$ cat config.mk
export PLATFORM = asap7
export DESIGN_NAME = pwm_capture_flat
export DESIGN_NICKNAME = d
export VERILOG_FILES = /design/src/rtl/pwm_pkg.sv /design/src/rtl/pwm_capture_if.sv /design/src/rtl/pwm_sync_edge.sv /design/src/rtl/pwm_capture.sv /design/src/flat_wrapper.sv
export SDC_FILE = /design/constraint.sdc
export NUM_CORES = 1
export LEC_CHECK = 0
export CAP_MARGIN = 20
export CORE_ASPECT_RATIO = 0.75
export CORE_MARGIN = 1.2
export CORE_UTILIZATION = 57
export CORNER = BC
export CTS_CLUSTER_SIZE = 25
export DETAILED_ROUTE_END_ITERATION = 6
export DONT_BUFFER_PORTS = 1
export PLACE_DENSITY_LB_ADDON = 0.3
export SYNTH_ARGS = -nofsm -noshare
export SYNTH_HDL_FRONTEND = slang
export SYNTH_SLANG_ARGS = --single-unit
$ cat constraint.sdc
# times in ps, capacitances in fF
create_clock -name clk -period 210 [get_ports clk]
set_input_delay 21 -clock clk [delete_from_list [all_inputs] [get_ports clk]]
set_output_delay 21 -clock clk [all_outputs]
set_load 10 [all_outputs]
$ cat src/rtl/pwm_pkg.sv
// Shared PWM definitions: default generator width, stuck timeout, capture FSM
// states and the code-to-high-width mapping used by generator and receiver.
package pwm_pkg;

  localparam int CBITS       = 17;
  localparam int TIMEOUT_CYC = (1 << CBITS) + 1024;

  typedef enum logic [1:0] {
    IDLE = 2'd0,
    HIGH = 2'd1,
    LOW  = 2'd2
  } state_t;

  // High width {0, code, 1, (cbits-5)'d0}, returned zero-extended to 32 bits.
  function automatic logic [31:0] code_to_width(input logic [2:0] code,
                                                input int cbits = CBITS);
    return {28'd0, code, 1'b1} << (cbits - 5);
  endfunction

endpackage

$ cat src/rtl/pwm_capture_if.sv
// Measurement bundle from the PWM capture block to its consumer.
// meas_valid is a one-cycle strobe with no backpressure (no ready); the data
// fields change only in the strobe cycle and hold until the next strobe.
interface pwm_capture_if #(
  parameter int CNT_W = pwm_pkg::CBITS + 1
);
  logic               meas_valid;
  logic [CNT_W-1:0]   high_len;
  logic [CNT_W-1:0]   period_len;
  logic [2:0]         duty_code;
  logic               code_exact;
  logic               stuck_high;
  logic               stuck_low;
  pwm_pkg::state_t    dbg_state;

  modport master (
    output meas_valid, high_len, period_len, duty_code, code_exact,
           stuck_high, stuck_low, dbg_state
  );

  modport slave (
    input meas_valid, high_len, period_len, duty_code, code_exact,
          stuck_high, stuck_low, dbg_state
  );
endinterface

$ cat src/rtl/pwm_sync_edge.sv
// Two-flop synchronizer for the asynchronous PWM line plus rise/fall detect
// on the synchronized level.
module pwm_sync_edge (
  input  logic clk,
  input  logic rst_n,
  input  logic din,
  output logic level,
  output logic rise,
  output logic fall
);

  logic s1, s2, s2_d;

  always_ff @(posedge clk or negedge rst_n) begin
    if (!rst_n) begin
      s1   <= 1'b0;
      s2   <= 1'b0;
      s2_d <= 1'b0;
    end else begin
      s1   <= din;
      s2   <= s1;
      s2_d <= s2;
    end
  end

  assign level = s2;
  assign rise  = s2 & ~s2_d;
  assign fall  = ~s2 & s2_d;

endmodule

$ cat src/rtl/pwm_capture.sv
// PWM receiver: measures high time and period between rising edges, recovers
// the generator duty code and flags lines stuck high or low.
module pwm_capture #(
  parameter int CBITS       = pwm_pkg::CBITS,
  parameter int TIMEOUT_CYC = pwm_pkg::TIMEOUT_CYC,
  parameter int CNT_W       = CBITS + 1
) (
  input  logic           clk,
  input  logic           rst_n,
  input  logic           pwm_in,
  pwm_capture_if.master  m
);
  import pwm_pkg::*;

  localparam logic [CNT_W-1:0] TMO = CNT_W'(TIMEOUT_CYC);

  logic s2, rise, fall;

  pwm_sync_edge u_sync (
    .clk   (clk),
    .rst_n (rst_n),
    .din   (pwm_in),
    .level (s2),
    .rise  (rise),
    .fall  (fall)
  );

  state_t           state_q, state_d;
  logic [CNT_W-1:0] cnt_q, cnt_d;
  logic [CNT_W-1:0] high_q, high_d;
  logic             stuck_high_q, stuck_high_d;
  logic             stuck_low_q, stuck_low_d;
  logic             strobe;

  logic             meas_valid_q;
  logic [CNT_W-1:0] high_len_q, period_len_q;
  logic [2:0]       duty_q;
  logic             exact_q;

  // cnt_q lags the cycle count by one, so lengths are latched as cnt_q + 1
  // to include the edge cycle itself.
  always_comb begin
    state_d      = state_q;
    high_d       = high_q;
    stuck_high_d = stuck_high_q;
    stuck_low_d  = stuck_low_q;
    strobe       = 1'b0;

    if (rise)              cnt_d = '0;
    else if (cnt_q == TMO) cnt_d = cnt_q;
    else                   cnt_d = cnt_q + 1'b1;

    case (state_q)
      IDLE: begin
        if (rise) begin
          state_d = HIGH;
        end else if (cnt_q == TMO) begin
          if (s2) stuck_high_d = 1'b1;
          else    stuck_low_d  = 1'b1;
        end
      end
      HIGH: begin
        if (fall) begin
          state_d = LOW;
          high_d  = cnt_q + 1'b1;
        end else if (cnt_q == TMO) begin
          stuck_high_d = 1'b1;
          state_d      = IDLE;
        end
      end
      LOW: begin
        if (rise) begin
          state_d      = HIGH;
          strobe       = 1'b1;
          stuck_high_d = 1'b0;
          stuck_low_d  = 1'b0;
        end else if (cnt_q == TMO) begin
          stuck_low_d = 1'b1;
          state_d     = IDLE;
        end
      end
      default: state_d = IDLE;
    endcase
  end

  always_ff @(posedge clk or negedge rst_n) begin
    if (!rst_n) begin
      state_q      <= IDLE;
      cnt_q        <= '0;
      high_q       <= '0;
      stuck_high_q <= 1'b0;
      stuck_low_q  <= 1'b0;
      meas_valid_q <= 1'b0;
      high_len_q   <= '0;
      period_len_q <= '0;
      duty_q       <= '0;
      exact_q      <= 1'b0;
    end else begin
      state_q      <= state_d;
      cnt_q        <= cnt_d;
      high_q       <= high_d;
      stuck_high_q <= stuck_high_d;
      stuck_low_q  <= stuck_low_d;
      meas_valid_q <= strobe;
      if (strobe) begin
        high_len_q   <= high_q;
        period_len_q <= cnt_q + 1'b1;
        duty_q       <= high_q[CBITS-2:CBITS-4];
        exact_q      <= (high_q == CNT_W'(code_to_width(high_q[CBITS-2:CBITS-4], CBITS)));
      end
    end
  end

  assign m.meas_valid = meas_valid_q;
  assign m.high_len   = high_len_q;
  assign m.period_len = period_len_q;
  assign m.duty_code  = duty_q;
  assign m.code_exact = exact_q;
  assign m.stuck_high = stuck_high_q;
  assign m.stuck_low  = stuck_low_q;
  assign m.dbg_state  = state_q;

endmodule

$ cat src/flat_wrapper.sv
// flat-port wrapper written by rule: the top's interface ports become plain ports
module pwm_capture_flat import pwm_pkg::*;
#(
  parameter int CBITS       = pwm_pkg::CBITS,
  parameter int TIMEOUT_CYC = pwm_pkg::TIMEOUT_CYC,
  parameter int CNT_W       = CBITS + 1
)
  (clk, rst_n, pwm_in, m_meas_valid, m_high_len, m_period_len, m_duty_code, m_code_exact, m_stuck_high, m_stuck_low, m_dbg_state);
  pwm_capture_if #(.CNT_W(CNT_W)) m_i ();
  input  logic clk;
  input  logic rst_n;
  input  logic pwm_in;
  output wire logic [$bits(m_i.meas_valid)-1:0] m_meas_valid;
  output wire logic [$bits(m_i.high_len)-1:0] m_high_len;
  output wire logic [$bits(m_i.period_len)-1:0] m_period_len;
  output wire logic [$bits(m_i.duty_code)-1:0] m_duty_code;
  output wire logic [$bits(m_i.code_exact)-1:0] m_code_exact;
  output wire logic [$bits(m_i.stuck_high)-1:0] m_stuck_high;
  output wire logic [$bits(m_i.stuck_low)-1:0] m_stuck_low;
  output wire logic [$bits(m_i.dbg_state)-1:0] m_dbg_state;
  assign m_meas_valid = m_i.meas_valid;
  assign m_high_len = m_i.high_len;
  assign m_period_len = m_i.period_len;
  assign m_duty_code = m_i.duty_code;
  assign m_code_exact = m_i.code_exact;
  assign m_stuck_high = m_i.stuck_high;
  assign m_stuck_low = m_i.stuck_low;
  assign m_dbg_state = m_i.dbg_state;
  pwm_capture #(.CBITS(CBITS), .TIMEOUT_CYC(TIMEOUT_CYC), .CNT_W(CNT_W)) u_core (.clk(clk), .rst_n(rst_n), .pwm_in(pwm_in), .m(m_i));
endmodule
$ cat asap7_excerpts/config.mk
# Excerpt of asap7/config.mk
# The design's config.mk overrides what is set with ?=.
export DONT_USE_CELLS          = *x1p*_ASAP7* *xp*_ASAP7*
export DONT_USE_CELLS          += SDF* ICG*
export PLACE_DENSITY ?= 0.60
export MIN_ROUTING_LAYER       ?= M2
export MIN_CLK_ROUTING_LAYER   ?= M4
export MAX_ROUTING_LAYER       ?= M7
$ cat asap7_excerpts/tech.lef
# Excerpt of asap7/lef/asap7_tech_1x_201209.lef
LAYER M1
  TYPE ROUTING ;
  DIRECTION VERTICAL ;
  PITCH 0.036 ;
  WIDTH 0.018 ;
END M1
LAYER M2
  TYPE ROUTING ;
  DIRECTION HORIZONTAL ;
  WIDTH 0.018 ;
  PITCH 0.045 0.036 ;
END M2
LAYER M3
  TYPE ROUTING ;
  DIRECTION VERTICAL ;
  PITCH 0.036 ;
  WIDTH 0.018 ;
END M3
LAYER M4
  TYPE ROUTING ;
  DIRECTION HORIZONTAL ;
  PITCH 0.048 ;
  WIDTH 0.024 ;
END M4
LAYER M5
  TYPE ROUTING ;
  DIRECTION VERTICAL ;
  PITCH 0.048 ;
  WIDTH 0.024 ;
END M5
LAYER M6
  TYPE ROUTING ;
  DIRECTION HORIZONTAL ;
  PITCH 0.064 ;
  WIDTH 0.032 ;
END M6
LAYER M7
  TYPE ROUTING ;
  DIRECTION VERTICAL ;
  PITCH 0.064 ;
  WIDTH 0.032 ;
  TYPE ROUTING ;
  DIRECTION VERTICAL ;
END M7
# Excerpt of asap7/lef/asap7sc7p5t_28_R_1x_220121a.lef
SITE asap7sc7p5t
  CLASS CORE ;
  SIZE 0.054 BY 0.270 ;
END asap7sc7p5t
$ cat asap7_excerpts/setRC.tcl
# Excerpt of asap7/setRC.tcl
# kohm/um and fF/um, for estimates until the routed wires are extracted.
set_layer_rc -layer M2 -resistance 4.62311E-02 -capacitance 1.84542E-01
set_layer_rc -layer M3 -resistance 3.63251E-02 -capacitance 1.53955E-01
set_layer_rc -layer M4 -resistance 2.03083E-02 -capacitance 1.89434E-01
set_layer_rc -layer M5 -resistance 1.93005E-02 -capacitance 1.71593E-01
set_layer_rc -layer M6 -resistance 1.18619E-02 -capacitance 1.76146E-01
set_layer_rc -layer M7 -resistance 1.25311E-02 -capacitance 1.47030E-01
set_wire_rc -signal -resistance 3.23151E-02 -capacitance 1.73323E-01
set_wire_rc -clock -resistance 5.13971E-02 -capacitance 1.44549E-01
$ cat asap7_excerpts/cells.lib
/* Parts of the Liberty data used for synthesis and timing (excerpt, values as in the source). It
   holds, for a selection of cell families, the type with the most total area after synthesis of run
   1. Some cells of the worst setup path after synthesis of run 1 are included. Delay tables are
   given for some arcs of that path, cut to the rows and columns near its slews and loads. Of an
   arc's conditions, only those that set its delay on the path are kept. All files have the units
   and conditions of the first. Other cells, attributes and tables are omitted. */
/* asap7/lib/NLDM/asap7sc7p5t_AO_RVT_FF_nldm_211120.lib.gz */
library (asap7sc7p5t_AO_RVT_FF_nldm_211120) {
  delay_model : table_lookup;
  capacitive_load_unit (1,ff);
  leakage_power_unit : "1pW";
  time_unit : "1ps";
  voltage_unit : "1V";
  input_threshold_pct_fall : 50;
  input_threshold_pct_rise : 50;
  nom_temperature : 0;
  nom_voltage : 0.77;
  output_threshold_pct_fall : 50;
  output_threshold_pct_rise : 50;
  slew_lower_threshold_pct_fall : 10;
  slew_lower_threshold_pct_rise : 10;
  slew_upper_threshold_pct_fall : 90;
  slew_upper_threshold_pct_rise : 90;
  operating_conditions (PVT_0P77V_0C) {
    process : 1;
    temperature : 0;
    voltage : 0.77;
  }
  lu_table_template (delay_template_7x7_x1) {
    variable_1 : input_net_transition;
    variable_2 : total_output_net_capacitance;
  }
  cell (AO22x1_ASAP7_75t_R) {
    area : 0.13122;
    pin (Y) {
      direction : output;
      function : "(A1 * A2) + (B1 * B2)";
      timing () {
        related_pin : "B1";
        timing_sense : positive_unate;
        timing_type : combinational;
        when : "(!A1 * A2 * B2)";
        cell_rise (delay_template_7x7_x1) {
          index_1 ("5, 10");
          index_2 ("0.72, 1.44");
          values ( \
            "15.0232, 17.5319", \
            "15.9356, 18.4395" \
          );
        }
      }
    }
    pin (A1) {
      direction : input;
      capacitance : 0.415121;
      rise_capacitance : 0.415121;
      fall_capacitance : 0.414887;
    }
    pin (A2) {
      direction : input;
      capacitance : 0.451093;
      rise_capacitance : 0.445555;
      fall_capacitance : 0.451093;
    }
    pin (B1) {
      direction : input;
      capacitance : 0.439486;
      rise_capacitance : 0.439486;
      fall_capacitance : 0.434294;
    }
    pin (B2) {
      direction : input;
      capacitance : 0.466129;
      rise_capacitance : 0.466129;
      fall_capacitance : 0.465552;
    }
  }
}
/* asap7/lib/NLDM/asap7sc7p5t_INVBUF_RVT_FF_nldm_220122.lib.gz */
library (asap7sc7p5t_INVBUF_RVT_FF_nldm_211120) {
  lu_table_template (delay_template_7x7_x1) {
    variable_1 : input_net_transition;
    variable_2 : total_output_net_capacitance;
  }
  cell (BUFx2_ASAP7_75t_R) {
    area : 0.0729;
    pin (Y) {
      direction : output;
      function : "A";
      timing () {
        related_pin : "A";
        timing_sense : positive_unate;
        timing_type : combinational;
        cell_rise (delay_template_7x7_x1) {
          index_1 ("10, 20, 40");
          index_2 ("5.76, 11.52, 23.04");
          values ( \
            "20.7855, 28.5441, 43.7948", \
            "23.4934, 31.2509, 46.5124", \
            "27.2907, 35.1222, 50.3904" \
          );
        }
      }
    }
    pin (A) {
      direction : input;
      capacitance : 0.577042;
      rise_capacitance : 0.577042;
      fall_capacitance : 0.576706;
    }
  }
  cell (INVx1_ASAP7_75t_R) {
    area : 0.04374;
    leakage_power () {
      value : 32.6162;
    }
    pin (Y) {
      direction : output;
      function : "!A";
      timing () {
        related_pin : "A";
        timing_sense : negative_unate;
        timing_type : combinational;
        cell_rise (delay_template_7x7_x1) {
          index_1 ("10, 20, 40");
          index_2 ("2.88, 5.76, 11.52, 23.04");
          values ( \
            "12.5882, 20.1878, 35.2695, 65.3812", \
            "16.0743, 23.6779, 38.7117, 68.7532", \
            "21.4407, 30.6086, 45.8807, 76.0423" \
          );
        }
      }
    }
    pin (A) {
      direction : input;
      capacitance : 0.683716;
      rise_capacitance : 0.683678;
      fall_capacitance : 0.683716;
    }
  }
}
/* asap7/lib/NLDM/asap7sc7p5t_OA_RVT_FF_nldm_211120.lib.gz */
library (asap7sc7p5t_OA_RVT_FF_nldm_211120) {
  lu_table_template (delay_template_7x7_x1) {
    variable_1 : input_net_transition;
    variable_2 : total_output_net_capacitance;
  }
  cell (OA21x2_ASAP7_75t_R) {
    area : 0.10206;
    leakage_power () {
      value : 118.393;
    }
    pin (Y) {
      direction : output;
      function : "(A1 * B) + (A2 * B)";
      timing () {
        related_pin : "B";
        timing_sense : positive_unate;
        timing_type : combinational;
        when : "(A1 * !A2)";
        cell_rise (delay_template_7x7_x1) {
          index_1 ("20, 40");
          index_2 ("1.44, 2.88");
          values ( \
            "18.9316, 21.4773", \
            "21.713, 24.3251" \
          );
        }
      }
    }
    pin (A1) {
      direction : input;
      capacitance : 0.618357;
      rise_capacitance : 0.61012;
      fall_capacitance : 0.618357;
    }
    pin (A2) {
      direction : input;
      capacitance : 0.64849;
      rise_capacitance : 0.64849;
      fall_capacitance : 0.648421;
    }
    pin (B) {
      direction : input;
      capacitance : 0.636321;
      rise_capacitance : 0.636321;
      fall_capacitance : 0.629252;
    }
  }
}
/* asap7/lib/NLDM/asap7sc7p5t_SIMPLE_RVT_FF_nldm_211120.lib.gz */
library (asap7sc7p5t_SIMPLE_RVT_FF_nldm_250407) {
  cell (AND2x2_ASAP7_75t_R) {
    area : 0.08748;
    cell_leakage_power : 91.3895;
    leakage_power () {
      value : 91.3895;
    }
    pin (Y) {
      direction : output;
      function : "(A * B)";
    }
    pin (A) {
      direction : input;
      capacitance : 0.565527;
      rise_capacitance : 0.565527;
      fall_capacitance : 0.554236;
    }
    pin (B) {
      direction : input;
      capacitance : 0.577011;
      rise_capacitance : 0.576139;
      fall_capacitance : 0.577011;
    }
  }
}
/* asap7/lib/NLDM/asap7sc7p5t_SEQ_RVT_FF_nldm_220123.lib */
library (asap7sc7p5t_SEQ_RVT_FF_nldm_220123) {
  lu_table_template (delay_template_7x7) {
    variable_1 : input_net_transition;
    variable_2 : total_output_net_capacitance;
  }
  cell (DFFASRHQNx1_ASAP7_75t_R) {
    area : 0.37908;
    leakage_power () {
      value : 190.671;
    }
    pin (QN) {
      direction : output;
      function : "IQN";
      timing () {
        related_pin : "CLK";
        timing_sense : non_unate;
        timing_type : rising_edge;
        cell_fall (delay_template_7x7) {
          index_1 ("5, 10");
          index_2 ("1.44, 2.88, 5.76");
          values ( \
            "40.4407, 46.7566, 56.3899", \
            "41.9779, 48.2945, 57.9249" \
          );
        }
      }
    }
    pin (CLK) {
      direction : input;
      capacitance : 0.503152;
      rise_capacitance : 0.503152;
      fall_capacitance : 0.502958;
    }
    pin (D) {
      direction : input;
      capacitance : 0.623429;
      rise_capacitance : 0.623429;
      fall_capacitance : 0.620511;
    }
    pin (RESETN) {
      direction : input;
      capacitance : 0.802909;
      rise_capacitance : 0.802909;
      fall_capacitance : 0.800303;
    }
    pin (SETN) {
      direction : input;
      capacitance : 1.16446;
      rise_capacitance : 1.16211;
      fall_capacitance : 1.16446;
    }
    ff (IQN,IQNN) {
      clear : "!SETN";
      clocked_on : "CLK";
      next_state : "!D";
      preset : "!RESETN";
    }
  }
}
### After elaboration in Yosys (flattened, before gate mapping)

Index checks and enable logic that the tools add are counted.

| word-level totals | value |
|---|---|
| flip-flop bits (word level) | 84 |
| output and inout port bits | 45 |
| word-level logic and storage cells | 59 |

| operators by class | value |
|---|---|
| add/subtract/negate cells | 1 |
| equality and inequality tests | 14 |
| mux-type cells | 21 |
| bitwise logic cells | 4 |
| reductions and logical operators | 6 |

Operators by type and width:

| kind | number |
|---|---|
| 2-to-1 mux 18 bit | 2 |
| adder 18 x 1 -> 18 bit (second input constant) | 1 |
| == test 18 bit (second input constant) | 1 |
| == test 15 x 13 -> 1 bit (second input constant) | 1 |
| 2-to-1 mux 1 bit | 12 |
| != test 2 x 1 -> 1 bit (second input constant) | 5 |
| 2-to-1 mux 2 bit | 4 |
| != test 2 bit (second input constant) | 4 |
| AND reduction 7 bit | 1 |
| one-hot mux 2 bit (3 select lines) | 1 |
| AND reduction 5 bit | 1 |
| != test 3 x 1 -> 1 bit (second input constant) | 1 |
| one-hot mux 1 bit (3 select lines) | 1 |
| nonzero test 3 bit | 1 |
| bitwise AND 1 bit | 2 |
| == test 2 x 1 -> 1 bit (second input constant) | 1 |
| == test 2 bit (second input constant) | 1 |
| zero test 2 bit | 1 |
| NOT 1 bit | 2 |
| one-hot mux 1 bit (2 select lines) | 1 |
| AND reduction 2 bit | 1 |
| nonzero test 2 bit | 1 |

### Depth between registers and ports, before layout

Gate-level depths: netlist of run 1.

| depth | value |
|---|---|
| depth in word-level cells | 4 |
| depth in mapped cells | 7 |
| depth with buffers taken out | 5 |

### Modules after synthesis

A second synthesis of run 1 with hierarchy kept.

| unflattened totals | value |
|---|---|
| cells, all modules | 348 |
| area total of the unflattened synthesis | 53.975 µm² |

By module, submodules not included:

| module | instances | cells each | area each (µm²) | seq. area each (µm²) |
|---|---|---|---|---|
| pwm_capture | 1 | 340 | 52.430 | 29.568 |
| pwm_sync_edge | 1 | 8 | 1.545 | 1.137 |

### Least setup slack after synthesis of run 1

OpenSTA, ideal clock, no wires.

| timing path | value |
|---|---|
| path kind | register to register |
| from | reg u_core.state_q[0] (netlist: u_core.m.dbg_state[0]) |
| to | reg u_core.high_q[13] |
| library setup time | 14.9 ps |
| data arrival time | 190.5 ps |
| required time | 195.1 ps |
| setup slack | 4.6 ps |
| stages on the path, launching flop included | 6 |
| path buffers | 1 |
| clock period less this slack | 205.4 ps |
| cells stage by stage | DFFASRHQNx1 -> INVx1 -> AND4x1 -> BUFx2 -> OA21x2 -> AO22x1 |

| on the way | value |
|---|---|
| longest elaborated chain between the ends | 2 |

Ends and longest elaborated chain:

| item | line | RTL |
|---|---|---|
| from (decl) | pwm_capture.sv:28 | `state_t state_q, state_d;` |
| from (signal assigned) | pwm_capture.sv:99 | `state_q <= state_d;` |
| == test 2 x 1 -> 1 bit | pwm_capture.sv:53 | `case (state_q)` |
| AND reduction 2 bit (no source line) | - |  |
| to (signal assigned) | pwm_capture.sv:101 | `high_q <= high_d;` |
| to (decl) | pwm_capture.sv:30 | `logic [CNT_W-1:0] high_q, high_d;` |

Every way passes these cells.
A chain may end at the register's enable or synchronous reset.

### Worst setup path in the final report of run 1

| timing path | value |
|---|---|
| from | reg u_core.cnt_q[1] |
| to | reg u_core.cnt_q[13] |

| on the way | value |
|---|---|
| longest elaborated chain between the ends | 3 |
| elaborated cells between the ends (all ways) | 5 |

Ends and longest elaborated chain:

| item | line | RTL |
|---|---|---|
| from (decl) | pwm_capture.sv:29 | `logic [CNT_W-1:0] cnt_q, cnt_d;` |
| from (signal assigned) | pwm_capture.sv:100 | `cnt_q <= cnt_d;` |
| adder 18 x 1 -> 18 bit | pwm_capture.sv:51 | `else cnt_d = cnt_q + 1'b1;` |
| 2-to-1 mux 18 bit | pwm_capture.sv:50 | `else if (cnt_q == TMO) cnt_d = cnt_q;` |
| 2-to-1 mux 18 bit | pwm_capture.sv:49 | `if (rise) cnt_d = '0;` |

Parallel ways exist; a longest one is shown, timed or not. The select of a mux whose other input is x is not followed.

### Cells and area after synthesis of run 1, for the excerpt's cell types

Instances and area:

| library cell | number | area (µm²) |
|---|---|---|
| DFFASRHQNx1 | 81 | 30.705 |
| AND2x2 | 32 | 2.799 |
| OA21x2 | 27 | 2.756 |
| INVx1 | 50 | 2.187 |
| BUFx2 | 18 | 1.312 |
| AO22x1 | 4 | 0.525 |
| types not in the excerpt (28) | 146 | 15.863 |
| total | 358 | 56.148 |

### Worst setup path after synthesis of run 1, arc by arc

OpenSTA, ideal clock, no wires.

| launch | value |
|---|---|
| path kind | register to register |
| launch clock arrival | 0.0 ps |

Arc by arc:

| library cell | timing arc | transitions | input transition (ps) | load capacitance (fF) | cell delay (ps) |
|---|---|---|---|---|---|
| DFFASRHQNx1 | CLK to QN | rise to fall | 0.0 | 4.85 | 51.8 |
| INVx1 | A to Y | fall to rise | 36.2 | 10.61 | 42.1 |
| AND4x1 | B to Y | rise to rise | 67.2 | 1.85 | 33.9 |
| BUFx2 | A to Y | rise to rise | 18.1 | 10.11 | 28.8 |
| OA21x2 | B to Y | rise to rise | 32.8 | 0.44 | 18.9 |
| AO22x1 | B1 to Y | rise to rise | 6.3 | 0.62 | 14.9 |

| at the end point | value |
|---|---|
| data arrival time | 190.5 ps |
| required time | 195.1 ps |
| setup slack | 4.6 ps |

==> reports/results.tsv, run 1 <==
stage	metric	value	unit
synthesis	synth top area cells	DFFASRHQNx1, AND2x2, OA21x2	
synthesis	leading area contributor after synthesis	DFFASRHQNx1	
sta	Tightest Pin Transition	123	ps
clocking	Bufs on Longest Clock Path	2	
critical_path	critical path class	reg2reg	
synthesis	share of the synthesized area in the top cell type	0.547	
clocking	number of CTS-inserted buffers	9	
clocking	CTS Sinks	81	
drt	WL M4	135	um
sta	setup TNS	0	ps
floorplanning	Initial Util	0.589	
sta	Final period util	0.960	
sta	Clock Skews	3.35	ps
global_routing	largest net degree at the start of global routing	59	
drt	DR WL/cell	1.92	um
placement	detailed placer's ending HPWL	721	um
synthesis	synthesized area per cell	0.157	um^2
synthesis	Syn Inst Count	358	
synthesis	synth warn	1	
cells_and_area	commonest non-fill, non-tap cells in the layout	DFFASRHQNx1, TIEHIx1, INVx1, AND2x2, OA21x2	
clocking	H-tree Lvls	3	
drt	WL M2	384	um
cells_and_area	share of layout cells above drive strength 1	0.308	
floorplanning	die width	13.9	um
floorplanning	die area	152	um^2
clocking	CTS root buf	BUFx4	
clocking	CTS tree	built	
flow_run	max_cap viols	0	
drt	Via density	6.76	
power_and_ir_drop	Max IR drop VDD	6.56	mV
min_path	hold crit path type	in2async	
critical_path	Worst Path Arrival	244	ps
sta	setup slack after layout	8.38	ps
global_routing	global-route wire length before repair	1640	um
cells_and_area	Final nets	464	
synthesis	post-synthesis cell type count	34	
critical_path	crit end category	register	
drt	ANT nets after route	0	
sta	final setup violating endpoints	0	
placement	I/O Buffers	0	
synthesis	Synth Cell Area	56.1	um^2
synthesis	register area share after synthesis	0.547	
drt	routed via count	3561	
drt	# DRC	0	
cells_and_area	Area Overhead vs Synth	14.9	%
synthesis	Yosys reg bits	81	
floorplanning	row count	31	
drt	DRT Wirelength	1010	um
global_routing	number of global-route vias before repair	3118	
floorplanning	IO Count	48	
clocking	Worst-Skew Late Latency	48	ps
drt	DR pass1 iterations	3	
critical_path	Worst EP required	252	ps
sta	count of pins over their slew limit	0	
critical_path	setup slack, reg-to-reg	8	ps
sta	maximum clock rate	4.96	GHz
sta	Final Hold Fails	0	
drt	DRT iter0 DRCs	118	
cells_and_area	diode count	0	
placement	pre-CTS setup slack	14.1	ps
global_routing	grt total ovfl	0	
sta	unrepaired setup endpoints after global routing	false	
global_routing	GRT Util Overall	0.0855	
placement	Final Wtd Congestion	0.587	
critical_path	crit path max fanout	10	
power_and_ir_drop	Power Density	28200	nW/um^2
critical_path	CP Launch Type	register	
sta	relative slew slack	0.615	
floorplanning	Die Y	11.0	um
floorplanning	Core ar.	95.4	um^2
power_and_ir_drop	P_leak	31.2	nW
drt	Routed M3 length	465	um
status	status	finished clean	
clocking	Clock Pin Slew Worst Setup and Hold Paths	18	ps
sta	Final min period	202	ps
cells_and_area	Fillers	507	
-- through the flow --
step	instances	utilization	power [W]	cell area, um^2	hold WS, ps
6_report	527	0.676	0.00182	64.5	0.780
3_5_place_dp	504	0.650	0.00142	62.0	9.44
5_1_grt	527	0.676	0.00186	64.5	0.717
3_3_place_gp	504	0.650	0.00142	62.0	11.1
2_1_floorplan	438	-	0.00134	59.6	4.10
4_1_cts	527	0.676	0.00182	64.5	4.56
-- flip-flops by register name, summed over array words and instances, names as in the netlist --
name                 flops
u_core.m.duty_code       2
u_core.m.period_len     18
u_core.m.high_len       16
u_core.cnt_q            18
u_core.m.code_exact      1
u_core.high_q           18
u_core.m.meas_valid      1
u_core.m.stuck_high      1
u_core.u_sync.level      1
u_core.m.stuck_low       1
u_core.u_sync.s2_d       1
u_core.u_sync.s1         1
u_core.m.dbg_state       2
-- cell type report --
class | count | area, um^2 | area share
sequential | 81 | 30.7 | 0.476
multi-input combinational | 203 | 21.3 | 0.331
tie | 81 | 3.54 | 0.0549
timing repair buffer | 34 | 3.08 | 0.0477
inverter | 51 | 2.25 | 0.0348
tap | 62 | 1.81 | 0.0280
clock buffer | 14 | 1.71 | 0.0265
clock inverter | 1 | 0.0875 | 0.00136
-- synth_stat cells --
cell type / count
BUFx2: 18
INVx1: 50
NOR2x1: 15
BUFx3: 1
AO21x1: 24
AOI21x1: 1
OR3x1: 5
OR2x4: 2
BUFx6f: 3
OR3x4: 1
NAND2x1: 23
OA22x2: 2
OA211x2: 1
AND5x1: 2
NAND3x1: 1
AND4x2: 1
OR3x2: 3
XOR2x2: 9
OR2x2: 5
OR5x1: 2
DFFASRHQNx1: 81
INVx2: 1
OAI21x1: 7
AND4x1: 12
AND2x2: 32
AO31x2: 8
XNOR2x2: 1
OA21x2: 27
OR4x1: 7
AO22x1: 4
AOI22x1: 1
AND3x1: 6
AND3x2: 1
TIEHIx1: 1
-- path summary, 6_finish.rpt --
kind / from / endpoint / cells past startpoint
min: rst_n / u_core.high_q[17] / 3
max: u_core.cnt_q[1] / u_core.cnt_q[13] / 5
max reg2reg: u_core.cnt_q[1] / u_core.cnt_q[13] / 5
min reg2reg: u_core.u_sync.s1 / u_core.u_sync.level / 1
min in group clk: pwm_in / u_core.u_sync.s1 / 4
max in group asynchronous: rst_n / u_core.cnt_q[15] / 4
-- routing by layer --
layer  up-vias  part of all wire  track usage
M4          33              0.13       0.0327
M6           0                 0            0
M3         245              0.46        0.156
M7           -                 0            0
M5           0             0.026       0.0213
M2        1996              0.38        0.213
M1        1287                 -            -
-- repair_timing --
item                      in CTS  in global routing
setup buffers                  0                  0
hold endpoints to repair      82                  0
hold buffers                   8                  0
-- kinds of logic after synthesis --
| kind of cell | synth area share |
|---|---|
| AOI/OAI and AO/OA | 0.156 |
| xor gates and xnor gates | 0.0286 |
| buffers and inverters | 0.0727 |
| DFF | 0.547 |
| other | 0.000779 |
| and+or+nand+nor | 0.196 |
-- critical path, stage by stage (launching register included) --
cell and delay (ps):
DFFASRHQNx1 46, BUFx3 20, AND4x2 26, AND4x1 31, AOI21x1 28, OA211x2 41
-- where the power goes --
group / internal [W] / switching, W
clock: 0.000202 / 0.000191
combinational: 0.000242 / 0.000553
sequential: 0.000573 / 0.0000554
total: 0.00102 / 0.000799
Note: power is estimated with default switching activity, not from simulation.
==> run 2, diff against run 1 <==
Settings changed: CELL_PAD_IN_SITES_DETAIL_PLACEMENT from default to 0, CELL_PAD_IN_SITES_GLOBAL_PLACEMENT from default to 2, CORE_UTILIZATION 57 to 39.
==> run 2 against run 1 <==
  * Die area is 36% higher
  * Largest power group unchanged
  * Critical path depth is 1 higher
  * Power is 3.1% higher
  * Highest routed layer unchanged
  * Critical endpoint is now u_core.m.dbg_state[1]
==> reports/results.tsv, run 2 (synthesized netlist as in run 1, its figures left out) <==
stage	metric	value	unit	change
cells_and_area	diode count	0		unchanged
clocking	CTS Sinks	81		unchanged
sta	Final period util	0.924		-0.0363
critical_path	reg2reg path depth	6		+1
flow_run	max_cap viols	0		unchanged
drt	WL M2	475	um	+24%
sta	unrepaired setup endpoints after global routing	false		
critical_path	crit end category	register		
floorplanning	IO Count	48		unchanged
cells_and_area	fin cells	550		+4.4%
global_routing	GRT Util Overall	0.0662		-0.0193
drt	DRT iter0 DRCs	64		-46%
critical_path	Worst R2R Start	u_core.cnt_q[13]		
sta	relative slew slack	0.523		-0.0919
sta	Tightest Pin Transition	153	ps	+29.4 ps
drt	DR WL/cell	2.00	um	+4.1%
min_path	worst hold stages	4		
sta	Final Hold Fails	0		unchanged
critical_path	Worst Path Arrival	237	ps	-7 ps
drt	DR pass1 iterations	4		+1
power_and_ir_drop	Power Density	28400	nW/um^2	+0.87%
sta	setup TNS	0	ps	unchanged
critical_path	Critical Path Source	u_core.cnt_q[13]		
sta	Clock Skews	3.71	ps	+0.364 ps
cells_and_area	Area Overhead vs Synth	17.4	%	
placement	area of placed instances	63.1	um^2	+1.7%
clocking	Clock Pin Slew Worst Setup and Hold Paths	20	ps	+2 ps
critical_path	Worst EP required	253	ps	about the same
global_routing	grt total ovfl	0		unchanged
clocking	CTS root buf	BUFx4		
placement	dpl cells	525		+4.2%
drt	DRT Wirelength	1100	um	+8.6%
cells_and_area	post-route cell area	65.9	um^2	+2.3%
power_and_ir_drop	P_leak	32.5	nW	+4.3%
drt	Via density	6.44		-4.6%
clocking	Worst-Skew Late Latency	49	ps	about the same
cells_and_area	share of layout cells above drive strength 1	0.324		+0.0160
drt	# DRC	0		unchanged
critical_path	crit path max fanout	12		+2
placement	Final Wtd Congestion	0.585		-0.24%
floorplanning	Core ar.	138	um^2	+44%
clocking	Bufs on Longest Clock Path	2		unchanged
floorplanning	row count	37		+19%
placement	I/O Buffers	0		unchanged
min_path	hold crit path type	in2reg		
cells_and_area	commonest non-fill, non-tap cells in the layout	DFFASRHQNx1, TIEHIx1, INVx1, BUFx3, AND2x2		
drt	Routed M3 length	465	um	unchanged
drt	ANT nets after route	0		unchanged
floorplanning	die area	208	um^2	+36%
placement	detailed placer's ending HPWL	775	um	+7.5%
floorplanning	die width	16.3	um	+17%
floorplanning	Initial Util	0.408		-0.181
floorplanning	Die Y	12.8	um	+16%
global_routing	largest net degree at the start of global routing	43		-27%
clocking	CTS tree	built		
sta	maximum clock rate	5.15	GHz	+3.9%
status	status	finished clean		
drt	routed via count	3544		-0.48%
power_and_ir_drop	Max IR drop VDD	6.93	mV	+5.7%
drt	WL M4	122	um	-9.6%
critical_path	CP Launch Type	register		
sta	count of pins over their slew limit	0		unchanged
sta	final setup violating endpoints	0		unchanged
min_path	hold path start	pwm_in		
drt	top layer reached by signal wires	M5		
clocking	number of CTS-inserted buffers	9		unchanged
sta	Final min period	194	ps	-7.63 ps
clocking	H-tree Lvls	3		unchanged
global_routing	global-route wire length before repair	1700	um	+3.6%
cells_and_area	Final nets	474		+2.2%
critical_path	critical path class	reg2reg		
global_routing	number of global-route vias before repair	3169		+1.6%
[run 2: area by class of cell]
cell class              instances  area (um^2)
fillers                       734         71.6
flip-flops and latches         81         30.7
multi-input cells             203         21.3
repair buffers                 44         3.88
tie cells                      81         3.54
inverters                      51         2.25
well taps                      74         2.16
clock buffers                  14         1.92
clock inverters                 2        0.175
[run 2: where the power goes]
part / leakage, nW / total (W) / switching (W) / internal (W)
Combinational: 22.2 / 0.000803 / 0.000557 / 0.000246
Clock: 1.77 / 0.000445 / 0.000203 / 0.000242
Sequential: 8.58 / 0.000625 / 0.0000528 / 0.000573
[run 2: worst paths after layout]
path / end / slack (ps)
worst max-delay path: u_core.m.dbg_state[1] / 16
worst max register to register: u_core.m.dbg_state[1] / 16
worst min-delay path: u_core.u_sync.s1 / 7
min in group asynchronous: u_core.m.high_len[5] / 12
worst min register to register: u_core.u_sync.level / 32
max in group asynchronous: u_core.m.high_len[7] / 115
[run 2: routing by layer]
layer,up-vias,global-route usage
M1,1308,-
M2,1966,0.168
M3,229,0.111
M4,41,0.0296
M5,0,0.0204
M6,0,0
M7,-,0
[run 2: worst max-delay path: stages (launching register included)]
cell and delay, ps:
DFFASRHQNx1 46, BUFx3 18, AND4x1 22, AND5x1 37
AOI21x1 19, BUFx3 26, AO21x1 18
[run 2: metrics by stage]
stage | util | power, W | hold WS [ps] | setup WS [ps]
2_1_floorplan | - | 0.00134 | 4.10 | 4.65
3_3_place_gp | 0.459 | 0.00143 | 11.1 | 20.8
3_5_place_dp | 0.459 | 0.00143 | 11.1 | 20.7
4_1_cts | 0.479 | 0.00189 | 3.87 | 17.5
5_1_grt | 0.479 | 0.00193 | 3.14 | 10.7
6_report | 0.479 | 0.00187 | 6.76 | 16.0
[run 2: timing repair]
item / in CTS / in global routing
setup buffers: 0 / 0
hold endpoints to repair: 82 / 0
hold buffers: 9 / 0
